**src/rtl/risc24_mem_responder.sv**
```systemverilog
// Purpose: data-memory stand-in for the RISC-24 core; one word request at a time, held for LATENCY wait states, then committed to an internal array and answered.
// Latency: accepted at edge N, committed at edge N+LATENCY, resp_valid from the following cycle; back-to-back period is LATENCY+2 cycles.
// Backpressure: req_ready is low from acceptance until the response is consumed; the response is held stable while resp_ready is low.
// Optional feature: define RISC24_MEM_RANGE_CHECK_EN to flag addresses outside the array (resp_err=1, write suppressed, read data 0).
module risc24_mem_responder #(
    parameter int DEPTH_LOG2 = 8,
    parameter int LATENCY    = 2
) (
    input  logic        i_clk,
    input  logic        i_reset,
    input  logic        i_req_valid,
    input  logic        i_req_write,
    input  logic [15:0] i_req_addr,
    input  logic [15:0] i_req_wdata,
    output logic        o_req_ready,
    output logic        o_resp_valid,
    input  logic        i_resp_ready,
    output logic [15:0] o_resp_rdata,
    output logic        o_resp_err
);

    typedef enum logic [1:0] {
        S_IDLE = 2'd0,
        S_WAIT = 2'd1,
        S_RESP = 2'd2
    } state_t;

    // The counter is loaded with LATENCY-1 so that the commit edge is the LATENCY-th edge after acceptance.
    localparam logic [3:0] CNT_INIT = (LATENCY > 0) ? 4'(LATENCY - 1) : 4'd0;

    state_t      r_state;
    logic [3:0]  r_cnt;
    logic        r_write;
    logic [15:0] r_addr;
    logic [15:0] r_wdata;
    logic        r_req_ready;
    logic        r_resp_valid;
    logic [15:0] r_rdata;
    logic        r_err;

    // Word array; contents deliberately survive reset.
    logic [15:0] r_mem [2**DEPTH_LOG2];

    logic                  w_accept;
    logic                  w_commit;
    logic                  w_c_write;
    logic [15:0]           w_c_addr;
    logic [15:0]           w_c_wdata;
    logic [DEPTH_LOG2-1:0] w_c_idx;
    logic                  w_c_oor;
    logic                  w_mem_we;
    logic [15:0]           w_rdata_next;

    assign w_accept = (r_state == S_IDLE) && i_req_valid;

    // With zero wait states the commit happens on the acceptance edge, so the live request fields are used.
    assign w_commit  = (w_accept && (LATENCY == 0)) || ((r_state == S_WAIT) && (r_cnt == 4'd0));
    assign w_c_write = (r_state == S_IDLE) ? i_req_write : r_write;
    assign w_c_addr  = (r_state == S_IDLE) ? i_req_addr  : r_addr;
    assign w_c_wdata = (r_state == S_IDLE) ? i_req_wdata : r_wdata;
    assign w_c_idx   = w_c_addr[DEPTH_LOG2-1:0];

`ifdef RISC24_MEM_RANGE_CHECK_EN
    assign w_c_oor = |w_c_addr[15:DEPTH_LOG2];
`else
    // Upper address bits alias onto the array.
    logic w_unused_addr_hi;
    assign w_unused_addr_hi = ^w_c_addr[15:DEPTH_LOG2];
    assign w_c_oor          = 1'b0;
`endif

    // Reset gating keeps a zero-latency write from landing while reset is held.
    assign w_mem_we     = w_commit && w_c_write && !w_c_oor && !i_reset;
    assign w_rdata_next = (w_c_write || w_c_oor) ? 16'h0000 : r_mem[w_c_idx];

    // Array write port: commits the access on the commit edge.
    always_ff @(posedge i_clk) begin
        if (w_mem_we) begin
            r_mem[w_c_idx] <= w_c_wdata;
        end
    end

    // Control FSM with registered handshake and response outputs.
    always_ff @(posedge i_clk or posedge i_reset) begin
        if (i_reset) begin
            r_state      <= S_IDLE;
            r_cnt        <= 4'd0;
            r_write      <= 1'b0;
            r_addr       <= 16'h0000;
            r_wdata      <= 16'h0000;
            r_req_ready  <= 1'b1;
            r_resp_valid <= 1'b0;
            r_rdata      <= 16'h0000;
            r_err        <= 1'b0;
        end else begin
            case (r_state)
                S_IDLE: begin
                    if (i_req_valid) begin
                        r_write     <= i_req_write;
                        r_addr      <= i_req_addr;
                        r_wdata     <= i_req_wdata;
                        r_req_ready <= 1'b0;
                        if (LATENCY == 0) begin
                            r_rdata      <= w_rdata_next;
                            r_err        <= w_c_oor;
                            r_resp_valid <= 1'b1;
                            r_state      <= S_RESP;
                        end else begin
                            r_cnt   <= CNT_INIT;
                            r_state <= S_WAIT;
                        end
                    end
                end
                S_WAIT: begin
                    if (r_cnt == 4'd0) begin
                        r_rdata      <= w_rdata_next;
                        r_err        <= w_c_oor;
                        r_resp_valid <= 1'b1;
                        r_state      <= S_RESP;
                    end else begin
                        r_cnt <= r_cnt - 4'd1;
                    end
                end
                S_RESP: begin
                    if (i_resp_ready) begin
                        r_resp_valid <= 1'b0;
                        r_req_ready  <= 1'b1;
                        r_state      <= S_IDLE;
                    end
                end
                default: begin
                    r_state      <= S_IDLE;
                    r_req_ready  <= 1'b1;
                    r_resp_valid <= 1'b0;
                end
            endcase
        end
    end

    assign o_req_ready  = r_req_ready;
    assign o_resp_valid = r_resp_valid;
    assign o_resp_rdata = r_rdata;
    assign o_resp_err   = r_err;

endmodule

```
**config.mk**
```make
export PLATFORM = ihp-sg13g2
export DESIGN_NAME = risc24_mem_responder
export DESIGN_NICKNAME = d
export VERILOG_FILES = /design/src/rtl/risc24_mem_responder.sv
export SDC_FILE = /design/constraint.sdc
export NUM_CORES = 2
export LEC_CHECK = 0
export ABC_AREA = 0
export BUFFER_PORTS_ARGS = -buffer_cell sg13g2_buf_2
export CORE_ASPECT_RATIO = 1.2
export CORE_UTILIZATION = 25
export DETAILED_ROUTE_END_ITERATION = 8
export PLACE_DENSITY = 0.48
export SLEW_MARGIN = 15
export SYNTH_ARGS = -nofsm -noshare
export SYNTH_HDL_FRONTEND = slang
export SYNTH_SLANG_ARGS = --single-unit
```
**constraint.sdc**
```tcl
create_clock -name i_clk -period 3.8 [get_ports i_clk]
set_input_delay 0.57 -clock i_clk [delete_from_list [all_inputs] [get_ports i_clk]]
set_output_delay 0.57 -clock i_clk [all_outputs]
set_load 0.005 [all_outputs]
```
* After elaboration in Yosys (flattened, before gate mapping)
Memory sizes are Yosys's and may differ from the RTL's.
Cells that the tools add are included.
** Operators by class
- Reductions and logical operators :: 13
- Add/subtract/negate cells :: 1
- Mux-type cells :: 19
- Bitwise logic cells :: 2
- Equality and inequality tests :: 6
** Operators with widths (number)
- 16-bit 2-to-1 mux :: 2
- 3-bit AND reduction :: 4
- 4-bit 2-to-1 mux :: 2
- 8-bit 2-to-1 mux :: 1
- 4-bit one-hot mux with 2 select lines :: 1
- 1-bit 2-to-1 mux :: 7
- 2-bit 2-to-1 mux :: 3
- 2-bit != test (second input constant) :: 3
- 1-bit one-hot mux with 3 select lines :: 2
- 2-bit one-hot mux with 3 select lines :: 1
- 4-bit zero test :: 1
- 2-bit AND reduction :: 2
- 4-bit by 1-bit subtractor with 4-bit output (second input constant) :: 1
- 1-bit logical AND :: 3
- 2-bit by 1-bit == test with 1-bit output (second input constant) :: 1
- 2-bit == test (second input constant) :: 1
- 2-bit zero test :: 1
- 2-bit by 1-bit != test with 1-bit output (second input constant) :: 1
- 1-bit NOT :: 2
- 2-bit nonzero test :: 1
- 1-bit zero test :: 1
** Word-level totals
- Register bits after elaboration :: 49
- RAM bits :: 4096
- Output and inout port bits :: 19
- Logic and storage cells :: 50
- Memories :: 1
** Memory list
- r_mem :: words 256, width 16, read ports 1, clocked after memory_dff 0, wr ports 1, line 42 : logic [15:0] r_mem [2**DEPTH_LOG2];

* Logic depth before layout (Yosys ltp)
- Depth after elaboration :: 6
- Mapped depth :: 16
- Depth with buffers taken out :: 9

* Worst setup path before layout
OpenSTA, ideal clock, no wires.
- Path type :: input port to flip-flop
- Start :: input port i_reset
- End :: memory r_mem[228][15]
- Data required time :: 3.670 ns
- Arrival time :: 2.303 ns
- Cell stages on the path :: 10
- Path buffers :: 5
- Slack :: 1.367 ns
- Path through :: inv_1 > and4_1 > buf_4 > nand2b_2 > buf_8 > buf_8 > or2_1 > buf_4 > buf_8 > o21ai_1
** On the way
- Cells in the longest elaborated chain, start to end :: 4
** Ends and longest elaborated chain
- start, declared :: line 10 : input logic i_reset,
- 1-bit zero test (no line)
- 1-bit logical AND :: line 73 : assign w_mem_we = w_commit && w_c_write && !w_c_oor && !i_reset;
- 1-bit 2-to-1 mux :: line 78 : if (w_mem_we) begin
- 1-bit 2-to-1 mux (implied by the code) :: line 79 : r_mem[w_c_idx] <= w_c_wdata;
- end, declared :: line 42
No other way between the ends.

* Worst setup path after layout
- Start :: register r_state[0]
- End :: register r_rdata[0], in the netlist o_resp_rdata[0]
** On the way
- Cells in the longest elaborated chain, start to end :: 4
** Ends and longest elaborated chain
- start, declared :: line 31 : state_t r_state;
- start signal, assigned :: line 86 : r_state <= S_IDLE;
- start signal, assigned :: line 107 : r_state <= S_RESP;
- start signal, assigned :: line 110 : r_state <= S_WAIT;
- 2-bit zero test :: line 58, 59
- 8-bit 2-to-1 mux :: line 59 : assign w_c_addr = (r_state == S_IDLE) ? i_req_addr : r_addr;
- memory read 256 x 16 bit
- 16-bit 2-to-1 mux :: line 74 : assign w_rdata_next = (w_c_write || w_c_oor) ? 16'h0000 : r_mem[w_c_idx];
- end signal, assigned :: line 104 : r_rdata <= w_rdata_next;
- end signal, assigned :: line 116 : r_rdata <= w_rdata_next;
- end, declared :: line 38 : logic [15:0] r_rdata;
Parallel ways exist; a longest one is shown, timed or not.
A chain may end at the register's enable or synchronous reset.

==> results.py <==
metrics = {
    "run_status": {
        "status": "finished with violations",
        "violations": "max-fanout violations",
    },
    "routing": {
        "routed_via_density": 6.210,
        "drtAntennaViolNets": 0,
        "drc_errors": 0,
        "top_layer": "Metal5",
        "drtIter0Drc": 9442,
        "wire_per_inst_um": 36.85,
        "routed_wirelength_mm": 912.8,
        "first_pass_iters": 7,
        "routed-wl-metal4_mm": 36.69,
        "dr_wl_metal3_mm": 404.2,
        "vias": 153815,
        "metal2Wirelength_mm": 471.3,
    },
    "floorplan": {
        "die_y_mm": 1.334,
        "dieArea_um2": 1491000,
        "die_w_mm": 1.117,
        "core_area_um2": 1403000,
        "num_tap_cells": 0,
        "rows": 343,
        "io_pins": 56,
        "start_util_pct": 25.06,
    },
    "layout": {
        "fin_util_pct": 29.00,
        "area_growth_pct": 15.74,
        "nets": 24782,
        "drive_gt1_share_pct": 7.389,
    },
    "setup_path": {
        "start_kind": "register",
        "cp-end-kind": "register",
        "worstPathArrival_ns": 3.92,
        "path_max_fanout": 8,
        "cp_slowest_stage_delay_ns": 0.73,
        "cp_top_family": "simple AND/OR/NAND/NOR gates",
        "critical_path_class": "reg -> reg",
        "critPathBufInv": 7,
        "cp_common_cell": "buf_1",
        "required_ns": 4.28,
        "crit_chain": "buf_1 -> nor2_2 -> buf_1 -> buf_1 -> nand3_1 -> and2_1 -> buf_16 -> buf_8 -> buf_2 -> buf_2 -> a21oi_1 -> nor4_2 -> nor2_1 -> nor4_2 -> and4_1 -> o21ai_1",
        "worst_path_max_delay_cell": "nor4_2",
    },
    "flow_run": {
        "drv_cap": 0,
    },
    "synth": {
        "synth_area_leaders": "dfrbpq_1, a21oi_1, nor2_1, a22oi_1, buf_8",
        "syn_avg_cell_area_um2": 18.82,
        "syn-cell-area_um2": 351500,
        "yosysMostFrequentCell": "a21oi_1",
        "synth_area_leader_cell": "dfrbpq_1",
        "ys_seq_area_share_pct": 57.78,
        "synthTopCellsByCount": "a21oi_1, dfrbpq_1, nor2_1",
        "synth_cells": 18682,
        "yosys_warnings": 1,
        "ys.flop_type": "dfrbpq_1",
        "synth-seq-cells": 4145,
        "yosys.cell_types.count": 33,
        "netlist.area_leader.share_pct": 57.78,
    },
    "grt": {
        "antenna_found_initial": 50,
        "grt_overflow": 0,
        "grt_pass1_wl_mm": 1287,
        "grt_pass1_vias": 153230,
        "grtUsageTotal_pct": 7.668,
        "grt_max_degree": 17,
    },
    "clock_network": {
        "cts_made_buffers": 716,
        "root_buffer": "buf_16",
        "cts.clk_slew.worst_paths_ns": 0.03,
        "cts_tree": "done",
        "cts_sinks": 4145,
        "cts_setup_buffers": 0,
        "htree_levels": 7,
        "clock_latency_ns": 0.61,
        "clock_path_buffers": 5,
    },
    "timing": {
        "fmax_ghz": 0.2900,
        "max_slew_margin_pct": 41.22,
        "finalMaxSlewViolations": 0,
        "fin_ws_ns": 0.3522,
        "rsz0062_at_grt": "false",
        "clock_skew_ns": 0.03172,
        "setup_viol": 0,
        "timing.hold.ws_ns": 0.2811,
        "finalCritPeriodShare_pct": 90.73,
        "finalHoldViolCount": 0,
        "fanout_violations": 9,
        "finalWorstPathRequiredPeriod_ns": 3.448,
        "worst_pin_slew_ns": 1.474,
    },
    "place": {
        "io_buffer_count": 46,
        "hpwl_mm": 706.9,
        "dp_worst_setup_slack_ns": -0.2784,
        "routabilityCongestion": 0.4523,
    },
    "power_and_ir_drop": {
        "p_leak_nw": 64230,
        "max-vdd-ir-drop_uv": 13960,
        "pwr_density_cell_nw_per_um2": 326.2,
    },
    "min_path": {
        "hp-class": "reg -> reg",
    },
}
==> kinds of logic after synthesis <==
group                  Yosys count  share of synthesized area, %
buffers and inverters         2252                         10.66
AO/OA/AOI/OAI                 7299                         19.94
flip-flops                    4145                         57.78
multiplexers                    28                        0.1446
other                            2                      0.004130
AND/OR/NAND/NOR               4956                         11.47
==> repair_timing <==
action                                  in CTS  in global routing
hold buffers                                28                  0
gates resized for setup                      2                  6
endpoints found under the setup margin       1                  1
pin swaps                                    1                  4
hold endpoints to repair                    28                  0
==> per-stage QoR <==
step                cells  cell area (um^2)  total power, mW  setup TNS (ns)
global placement    23996            373400            91.58         -0.3157
detailed placement  24000            373400            91.61         -0.2784
CTS                 24753            406700            133.5               0
finish              24769            406800            132.7               0
global route        24753            406700            137.9               0
floorplan           22777            381200            79.69               0
==> flip-flops by register name, summed over array words and instances (netlist names) <==
| name | flops |
|---|---|
| o_req_ready | 1 |
| o_resp_rdata | 16 |
| o_resp_valid | 1 |
| r_addr | 8 |
| r_cnt | 4 |
| r_mem | 4096 |
| r_state | 2 |
| r_wdata | 16 |
| r_write | 1 |
==> power by group <==
part / total (mW) / internal, mW / switching (mW)
Combinational: 27.6 / 6.16 / 21.4
Sequential: 63.1 / 62.3 / 0.814
Clock: 42.0 / 27.7 / 14.3
Total: 133 / 96.1 / 36.5
==> metal layers <==
metal | up-vias | GRT usage [%]
Metal2 | 73546 | 18.44
Metal4 | 35 | 0.2665
Metal5 | - | 0
Metal3 | 3303 | 12.45
Metal1 | 76931 | -
==> layout make-up <==
class                      count  area [um^2]
clock buffer                 723        32800
tie                         4097        29730
timing repair buffer        3496        30120
antenna                       16        87.09
sequential                  4145       203100
multi-input combinational  12283       111000
clock inverter                 3        23.59
inverter                       6        32.66
fill                       92838       995900
==> worst paths after layout <==
path | from | endpoint | slack [ns] | depth (start not counted)
min | r_mem[228][8]$_DFFE_PP_ | r_mem[228][8]$_DFFE_PP_ | 0.28 | 2
max | r_state[0]$_DFFE_PP0P_ | o_resp_rdata[0]$_DFFE_PP0P_ | 0.35 | 16
max reg2reg | r_state[0]$_DFFE_PP0P_ | o_resp_rdata[0]$_DFFE_PP0P_ | 0.35 | 16
min in group asynchronous | i_reset | r_wdata[8]$_DFFE_PP0P_ | 0.50 | 2
max in group asynchronous | i_reset | r_wdata[4]$_DFFE_PP0P_ | 2.57 | 5
min reg2reg | r_mem[228][8]$_DFFE_PP_ | r_mem[228][8]$_DFFE_PP_ | 0.28 | 2
==> worst reg2reg max path, stage delays in order, from the launching register on <==
cell      delay (ns)
dfrbpq_1        0.17
buf_1           0.15
nor2_2          0.13
buf_1           0.13
buf_1           0.13
nand3_1         0.07
and2_1          0.13
buf_16          0.12
buf_8           0.11
buf_2           0.21
buf_2           0.21
a21oi_1         0.13
nor4_2          0.32
nor2_1          0.18
nor4_2          0.73
and4_1          0.34
o21ai_1         0.07
==> cell usage in the layout, fill, tap and decap left out, types with 16 or more instances in the layout <==
cell	instances
tiehi	4096
dlygate4sd3_1	28
a21oi_2	26
o21ai_1	823
nor2_1	3590
and2_1	24
nand2_1	807
buf_2	480
buf_4	130
nor2_2	90
or2_1	77
a21oi_1	4363
or4_1	64
buf_1	2703
nand2b_2	16
mux2_1	26
buf_16	730
nor4_1	37
a22oi_1	2085
nor4_2	202
antennanp	16
buf_8	148
dfrbpq_1	4145
(Power assumes the default switching activity.)
